`src/rtl/uart_rx.sv`:
```
// 8N1 UART receiver: two-flop synchronizer, mid-bit sampling with start-bit
// validation, one-byte holding register on a valid/ready interface.
module uart_rx #(
    parameter int CLKS_PER_BIT = 10417,
    parameter int HALF_BIT     = CLKS_PER_BIT / 2
) (
    input  logic       clk,
    input  logic       rst,
    input  logic       rxd,
    output logic [7:0] d_rx,
    output logic       vld_rx,
    input  logic       rdy_rx,
    output logic       ferr,
    output logic       ovr,
    output logic       busy
);

    localparam logic [15:0] LAST_HALF = 16'(HALF_BIT - 1);
    localparam logic [15:0] LAST_BIT  = 16'(CLKS_PER_BIT - 1);

    typedef enum logic [2:0] {
        IDLE,
        START,
        DATA,
        STOP,
        WAIT_IDLE
    } state_t;

    state_t      state, state_n;
    logic [15:0] cnt, cnt_n;
    logic [2:0]  bit_idx, bit_idx_n;
    logic [7:0]  shreg, shreg_n;
    logic        sync1, rxs;
    logic        done, done_n;
    logic [7:0]  d_rx_n;
    logic        vld_rx_n, ferr_n, ovr_n;

    always_ff @(posedge clk or posedge rst) begin
        if (rst) begin
            sync1 <= 1'b1;
            rxs   <= 1'b1;
        end else begin
            sync1 <= rxd;
            rxs   <= sync1;
        end
    end

    always_ff @(posedge clk or posedge rst) begin
        if (rst) begin
            state   <= IDLE;
            cnt     <= '0;
            bit_idx <= '0;
            shreg   <= '0;
            done    <= 1'b0;
            d_rx    <= '0;
            vld_rx  <= 1'b0;
            ferr    <= 1'b0;
            ovr     <= 1'b0;
        end else begin
            state   <= state_n;
            cnt     <= cnt_n;
            bit_idx <= bit_idx_n;
            shreg   <= shreg_n;
            done    <= done_n;
            d_rx    <= d_rx_n;
            vld_rx  <= vld_rx_n;
            ferr    <= ferr_n;
            ovr     <= ovr_n;
        end
    end

    always_comb begin
        state_n   = state;
        cnt_n     = cnt;
        bit_idx_n = bit_idx;
        shreg_n   = shreg;
        done_n    = 1'b0;
        ferr_n    = 1'b0;
        unique case (state)
            IDLE: begin
                if (!rxs) begin
                    cnt_n   = '0;
                    state_n = START;
                end
            end
            START: begin
                if (cnt == LAST_HALF) begin
                    cnt_n     = '0;
                    bit_idx_n = '0;
                    state_n   = rxs ? IDLE : DATA;
                end else begin
                    cnt_n = cnt + 16'd1;
                end
            end
            DATA: begin
                if (cnt == LAST_BIT) begin
                    cnt_n   = '0;
                    shreg_n = {rxs, shreg[7:1]};
                    if (bit_idx == 3'd7) begin
                        state_n = STOP;
                    end else begin
                        bit_idx_n = bit_idx + 3'd1;
                    end
                end else begin
                    cnt_n = cnt + 16'd1;
                end
            end
            STOP: begin
                if (cnt == LAST_BIT) begin
                    cnt_n = '0;
                    if (rxs) begin
                        done_n  = 1'b1;
                        state_n = IDLE;
                    end else begin
                        ferr_n  = 1'b1;
                        state_n = WAIT_IDLE;
                    end
                end else begin
                    cnt_n = cnt + 16'd1;
                end
            end
            WAIT_IDLE: begin
                if (rxs) begin
                    state_n = IDLE;
                end
            end
            default: state_n = IDLE;
        endcase
    end

    // A consume and a new load in the same cycle keep vld_rx high.
    always_comb begin
        d_rx_n   = d_rx;
        vld_rx_n = vld_rx;
        ovr_n    = 1'b0;
        if (vld_rx && rdy_rx) begin
            vld_rx_n = 1'b0;
        end
        if (done) begin
            if (!vld_rx || rdy_rx) begin
                d_rx_n   = shreg;
                vld_rx_n = 1'b1;
            end else begin
                ovr_n = 1'b1;
            end
        end
    end

    assign busy = (state != IDLE);

endmodule

```
`config.mk`:
```
export PLATFORM = ihp-sg13g2
export DESIGN_NAME = uart_rx
export DESIGN_NICKNAME = d
export VERILOG_FILES = /design/src/rtl/uart_rx.sv
export SDC_FILE = /design/constraint.sdc
export NUM_CORES = 1
export LEC_CHECK = 0
export BUFFER_PORTS_ARGS = -buffer_cell sg13g2_buf_4
export CAP_MARGIN = 40
export CORE_ASPECT_RATIO = 1.25
export CORE_UTILIZATION = 63
export CTS_CLUSTER_DIAMETER = 150
export DETAILED_ROUTE_END_ITERATION = 12
export PLACE_DENSITY = 0.86
export SYNTH_ARGS = -nofsm -noshare
export SYNTH_HDL_FRONTEND = slang
export SYNTH_SLANG_ARGS = --single-unit
```
`constraint.sdc`:
```
create_clock -name clk -period 2.9 [get_ports clk]
set_clock_uncertainty 0.1 [all_clocks]
set_input_delay 0.58 -clock clk [delete_from_list [all_inputs] [get_ports clk]]
set_output_delay 0.58 -clock clk [all_outputs]
set_load 0.01 [all_outputs]
```
==> impl_metrics.tcl, run 1 <==
set metrics [dict create \
    status "finished, final reports clean" \
    place_congestion 0.450 \
    syn_area_sq_um 3780 \
    crit_required_ns 2.22 \
    clkLatencyLatePin_ns 0.23 \
    syn_to_final_growth_pct 10.1 \
    avgSynthCellArea_sq_um 19.2 \
    die-height_microns 122 \
    r2r-start "cnt[10]" \
    synth_top_cells_by_area "dfrbpq_1 57%, mux2_1 8.2%, nor2_1 4.6%, xnor2_1 2.7%, nand3_1 2.6%" \
    drc_errors 0 \
    dpl.hpwl_microns 4770 \
    rows 22 \
    cts_tree "built" \
    holdWs_ns 0.109 \
    power_per_cell_area_nw_per_um2 302 \
    seq_area_sq_um 2160 \
    die_x_microns 104 \
    worstPathMaxFanout 7 \
    dr.pass1.iters 4 \
    vias 1558 \
    htreeDepth 3 \
    placed_cell_area_sq_um 4010 \
    overflow 0 \
    vias_per_cell 6.74 \
    synthCells 197 \
    grt_setup_unrepaired "false" \
    hold_buffers 0 \
    grt_pass1_wl_microns 10100 \
    synth-seq-area-share_pct 57.0 \
    grtUsageTotal_pct 7.37 \
    drt_iter0_markers 60 \
    final_cell_area_sq_um 4160 \
    reg2reg_depth 5 \
    power_mw 1.26 \
    slowest_delay_ns 0.21 \
    nNetsFinal 233 \
    numCtsBuffers 9 \
    grt_pass1_vias 1600 \
    ant_nets 0 \
    start_util_pct 66.3 \
    synthTopCellsByCount "44 x dfrbpq_1, 24 x nor2_1, 17 x mux2_1" \
    fanout_violations 0 \
    synth_top_area_share_pct 57.0 \
    period_share_pct 57.5 \
    dieArea_sq_um 12700 \
    whs_path_depth 0 \
    ys.flop_type "dfrbpq_1" \
    synth_fp_nets 201 \
    fmax_ghz 0.599 \
    n_fill_cell 250 \
    synth.distinct_cells 28 \
    end_kind "output port" \
    max_slew_margin_pct 85.1 \
    clk_pin_slew_ns 0.05 \
    holdPathEnd "rxs" \
    cp-start-kind "register" \
    finalSetupViolCount 0 \
    postCtsSetupRepairBufs 0 \
    portBuffers 15 \
    holdCritStartpoint "sync1" \
    core_area_sq_um 5710 \
    crit_cells 4 \
    min_path_type "reg -> reg" \
    cp_slowest_cell "dfrbpq_1" \
    slew_viol_final 0 \
    r2r_setup_slack_ns 1.30 \
    cp_cell_sequence "buf_1 -> or2_1 -> nand2b_1 -> buf_4" \
    cts_resized 0 \
    io-pin-count 16 \
    yosysTopAreaCell "dfrbpq_1" \
    path_class "reg -> out" \
    power.leakage_nw 121 \
    grt_max_degree 9 \
    synth-seq-cells 44 \
    wire_per_inst_microns 26.4 \
    multi_input_area_sq_um 1490 \
    clock_sinks 44 \
    root_buffer "buf_4" \
    post-route-min-period_ns 1.67 \
    synth.most_common_cell "dfrbpq_1" \
    maxCapViolCount 0 \
    ir_drop_mv 2.42 \
    worst_pin_slew_ns 0.374 \
    synth-warning-count 1 \
    nWellTaps 0 \
    post-route-util_pct 72.9 \
    antennaDiodeCount 0 \
    layout-drive-gt1-share_pct 11.7 \
    rr_endpoint "shreg[0]" \
    critical_path_arrival_ns 0.99 \
    antenna_found_initial 0 \
    setup_tns_ns 0 \
    wl_microns 6090 \
    cp_top_family "simple AND/OR/NAND/NOR gates" \
    hold_violations 0 \
    cts_buffer_depth 2 \
    critPathBufInv 2 \
]
## flip-flops by register name, indices dropped and copies added, names as in the netlist
name and count:
bit_idx 3, cnt 16, d_rx 8, done 1, ferr 1, ovr 1
rxs 1, shreg 8, state 3, sync1 1, vld_rx 1
## area by class of cell
cell class / count / area share [%]
clock buffer: 9 / 3.14
clock inverter: 4 / 0.523
inverter: 14 / 1.83
multi-input combinational: 135 / 35.8
sequential: 44 / 51.8
timing repair buffer: 25 / 6.97
## metrics by stage
step / std cells / worst slack (ns)
5_1_grt: 231 / 1.14
3_3_place_gp: 218 / 1.26
6_report: 231 / 1.23
2_1_floorplan: 197 / 1.24
3_5_place_dp: 218 / 1.21
4_1_cts: 231 / 1.23
## worst max-delay path by stage
stage	start	end	slack (ns)
floorplan	rst	bit_idx[0]	1.24
global placement	rst	cnt[0]	1.26
detailed placement	rst	cnt[4]	1.21
CTS	state[1]	busy	1.23
global route	state[1]	busy	1.14
finish	state[1]	busy	1.23
## layer usage
layer   GRT usage (%)  up-vias  routed length [microns]
Metal1              -      783                        -
Metal4          0.159        0                      303
Metal5              0        -                        0
Metal3           9.80       64                     2310
Metal2           21.2      711                     3470
## cell families after synthesis
kind of cell	share of synthesized area [%]
simple gates	21.1
flops	57.0
compound gates	5.18
buf+inv	3.65
mux	8.15
xor+xnor	4.99
## layout by cell type, fill, tap and decap left out
cell type  Yosys  layout
a21oi_1       10      10
nor2b_1        4       4
nor3_1         6       6
nand2b_1       4       4
buf_4          0      24
nand4_1        5       5
and3_1         2       2
inv_1         14      18
and2_1         1       1
nor4_2         2       2
o21ai_1        3       3
xor2_1         6       6
nor4_1         6       6
a21o_1         3       3
and4_1         3       3
or2_1          4       4
nand2_1       11      11
xnor2_1        7       7
a221oi_1       2       2
a22oi_1        1       1
buf_1          2      10
or3_1          1       1
or4_1          1       1
mux2_1        17      17
dfrbpq_1      44      44
nor2_2         1       1
nand3_1       11      11
nor2_1        24      24
## power breakdown
group | switching [mW] | total, mW | internal (mW)
logic | 0.0548 | 0.0964 | 0.0416
clock network | 0.126 | 0.244 | 0.118
registers | 0.0366 | 0.915 | 0.879
total | 0.217 | 1.26 | 1.04
Note: power is estimated with default switching activity, not from simulation.
==> run 2, diff against run 1 <==
Settings changed: CORE_UTILIZATION 63 to 53, PLACE_DENSITY 0.86 to 0.77.
Clock period 2.9 ns to 1.4 ns, I/O delays scaled along.
==> run 2 against run 1 <==
  * Power rose by 110%
  * Critical path depth is 2 higher
  * Worst hold slack worse by 0.047 ns
  * Utilization down 8.6 points
  * Critical endpoint is now cnt[11]
==> impl_metrics.tcl, run 2 (synthesis results as in run 1) <==
set metrics [dict create \
    cp_top_family "simple AND/OR/NAND/NOR gates" \
    regMostFlops "cnt" \
    cts_buffer_depth 2 \
    power_per_cell_area_nw_per_um2 609 \
    overflow 0 \
    clock_sinks 44 \
    io-pin-count 16 \
    grt_setup_unrepaired "true" \
    htreeDepth 3 \
    antenna_found_initial 0 \
    hold_violations 0 \
    die_x_microns 111 \
    post-route-util_pct 64.3 \
    grt_pass1_wl_microns 9400 \
    clk_pin_slew_ns 0.05 \
    layout_common_cells "43 x dfrbpq_1, 24 x nor2_1, 24 x buf_4" \
    worst_pin_slew_ns 0.294 \
    place_congestion 0.455 \
    ir_drop_mv 8.16 \
    clkLatencyLatePin_ns 0.23 \
    ant_nets 0 \
    nNetsFinal 249 \
    final_cell_area_sq_um 4370 \
    critical_path_arrival_ns 1.39 \
    numCtsBuffers 9 \
    crit_required_ns 1.42 \
    largest_reg_flops 16 \
    drt_iter0_markers 136 \
    dieArea_sq_um 14300 \
    slew_viol_final 0 \
    fmax_ghz 0.728 \
    maxCapViolCount 0 \
    worstPathMaxFanout 6 \
    layout-drive-gt1-share_pct 17.8 \
    grt_pass1_vias 1497 \
    root_buffer "buf_4" \
    critPathBufInv 1 \
    cts_tree "built" \
    rows 24 \
    power.leakage_nw 176 \
    multi_input_area_sq_um 1530 \
    drc_errors 0 \
    dr.pass1.iters 4 \
    reg_top3 "cnt: 16 flops, d_rx: 8 flops, shreg: 8 flops" \
    path_class "reg -> reg" \
    die-height_microns 129 \
    fanout_violations 0 \
    wire_per_inst_microns 23.9 \
    grtUsageTotal_pct 6.14 \
    vias_per_cell 6.19 \
    start_util_pct 55.7 \
    cp_slowest_cell "dfrbpq_1" \
    grt_max_degree 9 \
    seq_area_sq_um 2160 \
    wl_microns 5900 \
    status "finished, final reports clean" \
    cp_cell_sequence "nand4_1 -> nor4_2 -> buf_1 -> nand4_1 -> xor2_1 -> nor2_2" \
    power_mw 2.66 \
    dpl.hpwl_microns 4290 \
    post-route-min-period_ns 1.37 \
    nWellTaps 0 \
    end_kind "register" \
    final_common_cell "dfrbpq_1" \
    antennaDiodeCount 0 \
    period_share_pct 98.1 \
    vias 1530 \
    syn_to_final_growth_pct 15.5 \
    critPathMostFrequentCell "nand4_1" \
    portBuffers 15 \
    placed_cell_area_sq_um 4140 \
    max_slew_margin_pct 88.3 \
    hold_buffers 0 \
    core_area_sq_um 6790 \
    min_path_type "in -> reg" \
    slowest_delay_ns 0.27 \
    finalSetupViolCount 0 \
    n_fill_cell 328 \
    cp-start-kind "register" \
]
[run 2: cell count changes in the layout (fill, tap and decap cells not counted), sizes merged]
cell  change
buf      +16
[run 2: worst paths after layout]
kind | from | to | slack (ns) | cells past startpoint
max in group asynchronous | rst | d_rx[5] | 0.58 | 4
hold / removal | rxd | sync1 | 0.06 | 2
hold reg to reg | sync1 | rxs | 0.10 | 0
setup / recovery | cnt[1] | cnt[11] | 0.03 | 6
min in group asynchronous | rst | cnt[6] | 0.35 | 2
setup reg to reg | cnt[1] | cnt[11] | 0.03 | 6
[run 2: worst register-to-register path, delay by kind of cell, from the launching register on]
kind	cells	stage delay, ns
DFF	1	0.27
and+or+nand+nor	4	0.61
buffers and inverters	1	0.14
xor gates and xnor gates	1	0.14
[run 2: where the power goes]
| part | total, mW | internal, mW | switching (mW) |
|---|---|---|---|
| Clock | 0.521 | 0.245 | 0.276 |
| Sequential | 1.90 | 1.82 | 0.0799 |
| Combinational | 0.241 | 0.113 | 0.129 |
| Total | 2.66 | 2.18 | 0.485 |
[run 2: metal layers]
layer   global-route usage [%]  up-vias  wire, microns
Metal1                       -      816              -
Metal2                    18.2      683           3420
Metal3                    7.96       31           2260
Metal4                       0        0            222
Metal5                       0        -              0
[run 2: layout make-up]
| type | instances | share of cell area (%) |
|---|---|---|
| Multi-Input combinational cell | 135 | 35.0 |
| Clock buffer | 9 | 2.99 |
| Inverter | 14 | 1.74 |
| Clock inverter | 4 | 0.498 |
| Timing Repair Buffer | 41 | 10.4 |
| Sequential cell | 44 | 49.4 |
[run 2: timing repair]
action,CTS,global route
setup endpoints to repair,0,19
gates resized for setup,0,9
setup buffers,0,3
[run 2: through the flow]
| stage | TNS (ns) | cells | worst slack [ns] | hold WS (ns) |
|---|---|---|---|---|
| floorplan | 0 | 197 | 0.0444 | 0.0836 |
| finish | 0 | 247 | 0.0266 | 0.0624 |
| global route | -0.0921 | 247 | -0.0723 | 0.0359 |
| CTS | 0 | 244 | 0.0146 | 0.0520 |
| detailed placement | 0 | 231 | 0.0807 | 0.0895 |
| global placement | 0 | 231 | 0.108 | 0.0849 |
==> run 3, diff against run 2 <==
Settings changed: BUFFER_PORTS_ARGS -buffer_cell sg13g2_buf_4 to -buffer_cell sg13g2_buf_2.
==> run 3 against run 2 <==
  * Register-to-register slack better by 0.07 ns
  * Final cell count shrank 0.40%
  * Worst hold slack got worse by 0.010 ns
  * Setup slack improved by 0.069 ns
  * Count of clock-buffer cells in the layout unchanged
  * Sequential power about the same
  * Combinational power is essentially flat
  * Largest power group unchanged
  * First-iteration DRC count rose by 4.4%
==> impl_metrics.tcl, run 3 (synthesis results as in run 1) <==
set metrics [dict create \
    pwr-share-clk_pct 19.5 \
    wire_per_inst_microns 23.6 \
    place_congestion 0.452 \
    cts_tree "built" \
    crit_required_ns 1.02 \
    core_area_sq_um 6790 \
    rows 24 \
    clk_pin_slew_ns 0.04 \
    max_slew_margin_pct 87.6 \
    n_fill_cell 335 \
    vias 1485 \
    end_kind "output port" \
    power.leakage_nw 181 \
    power_switching_share_pct 18.1 \
    drc_errors 0 \
    worst_pin_slew_ns 0.310 \
    critical_path_arrival_ns 0.92 \
    overflow 0 \
    grt_max_degree 9 \
    root_buffer "buf_4" \
    p_comb_share_pct 9.1 \
    nNetsFinal 248 \
    portBuffers 15 \
    power_per_cell_area_nw_per_um2 621 \
    die_x_microns 111 \
    reg_top3 "cnt: 16 flops, d_rx: 8 flops, shreg: 8 flops" \
    htreeDepth 3 \
    r2r-start "cnt[13]" \
    wl_microns 5800 \
    status "finished, final reports clean" \
    ant_nets 0 \
    antennaDiodeCount 0 \
    dr.pass1.iters 4 \
    crit_start "state[1]" \
    fmax_ghz 0.767 \
    finalSetupViolCount 0 \
    cts_buffer_depth 2 \
    clock_sinks 44 \
    holdPathEnd "sync1" \
    r2r_setup_slack_ns 0.1 \
    min_path_type "in -> reg" \
    grt_pass1_vias 1519 \
    dpl.hpwl_microns 4480 \
    switchingPower_uw 481 \
    grt_pass1_wl_microns 9300 \
    cp_top_family "simple AND/OR/NAND/NOR gates" \
    fanout_violations 0 \
    final_cells 246 \
    regMostFlops "cnt" \
    maxCapViolCount 0 \
    cp_cell_sequence "buf_2 -> or2_1 -> nand2b_2 -> buf_2" \
    whs_path_depth 2 \
    ir_drop_mv 8.12 \
    hold_violations 0 \
    hold_buffers 0 \
    p_int_mw 2.17 \
    period_share_pct 93.1 \
    critPathBufInv 2 \
    power_frac_seq_pct 71.4 \
    die-height_microns 129 \
    syn_to_final_growth_pct 12.9 \
    start_util_pct 55.7 \
    reg2reg_depth 5 \
    dieArea_sq_um 14300 \
    rr_endpoint "shreg[7]" \
    vias_per_cell 6.04 \
    nWellTaps 0 \
    slew_viol_final 0 \
    clkLatencyLatePin_ns 0.23 \
    numCtsBuffers 9 \
    holdCritStartpoint "rxd" \
    layout-drive-gt1-share_pct 15.9 \
    grtUsageTotal_pct 6.08 \
    path_class "reg -> out" \
    cp_slowest_cell "dfrbpq_1" \
    antenna_found_initial 0 \
    post-route-util_pct 62.8 \
    final_common_cell "dfrbpq_1" \
    slowest_delay_ns 0.19 \
    dp.cells 232 \
    drt_iter0_markers 142 \
    io-pin-count 16 \
    critPathMostFrequentCell "buf_2" \
    worstPathMaxFanout 8 \
    largest_reg_flops 16 \
    post-route-min-period_ns 1.30 \
    layout_common_cells "44 x dfrbpq_1, 24 x nor2_1, 20 x buf_2" \
    cp-start-kind "register" \
]
==> run 3: cell count changes in the layout (fill, tap and decap cells not counted), sizes merged <==
cell,before,now
buf,50,49
==> run 3: power groups by stage <==
stage	sequential [mW]	combinational [mW]	clock [mW]
final	1.90	0.240	0.518
after global routing	1.90	0.270	0.578
after CTS	1.89	0.223	0.526
after detailed placement	1.91	0.221	0
after global placement	1.90	0.210	0
after floorplan	1.89	0.157	0
==> run 3: worst max-delay path by stage <==
stage	to	depth (start not counted)
after detailed placement	shreg[7]	5
after CTS	busy	4
after global routing	shreg[7]	5
after floorplan	bit_idx[0]	1
after global placement	cnt[10]	6
final	busy	4
==> run 3: through the flow <==
| step | setup slack, ns | setup TNS [ns] | instance area, sq um | hold WS [ns] | power, mW |
|---|---|---|---|---|---|
| after floorplan | 0.0444 | 0 | 3780 | 0.0836 | 2.05 |
| after global placement | 0.0970 | 0 | 4060 | 0.0845 | 2.11 |
| after detailed placement | 0.0613 | 0 | 4060 | 0.0842 | 2.13 |
| after CTS | 0.0445 | 0 | 4210 | 0.0477 | 2.64 |
| after global routing | -0.00990 | -0.00990 | 4270 | 0.0256 | 2.75 |
| final | 0.0960 | 0 | 4270 | 0.0523 | 2.65 |
==> run 3: repair_timing <==
action | 4_1_cts | 5_1_grt
setup buffers | 0 | 1
gates resized for setup | 0 | 7
endpoints found under the setup margin | 0 | 19
==> run 3: cell type report <==
| cell class | count | area (sq um) | area share [%] |
|---|---|---|---|
| sequential | 44 | 2160 | 50.5 |
| multi-input combinational | 135 | 1530 | 36.0 |
| timing repair buffer | 40 | 350 | 8.20 |
| clock buffer | 9 | 131 | 3.06 |
| inverter | 14 | 76.2 | 1.78 |
| clock inverter | 4 | 21.8 | 0.510 |
==> run 3: metal layers <==
| layer | wire (microns) | part of all wire, % | global-route usage [%] |
|---|---|---|---|
| Metal3 | 2140 | 37 | 8.06 |
| Metal4 | 218 | 3.8 | 0 |
| Metal5 | 0 | 0 | 0 |
| Metal2 | 3440 | 59 | 17.8 |
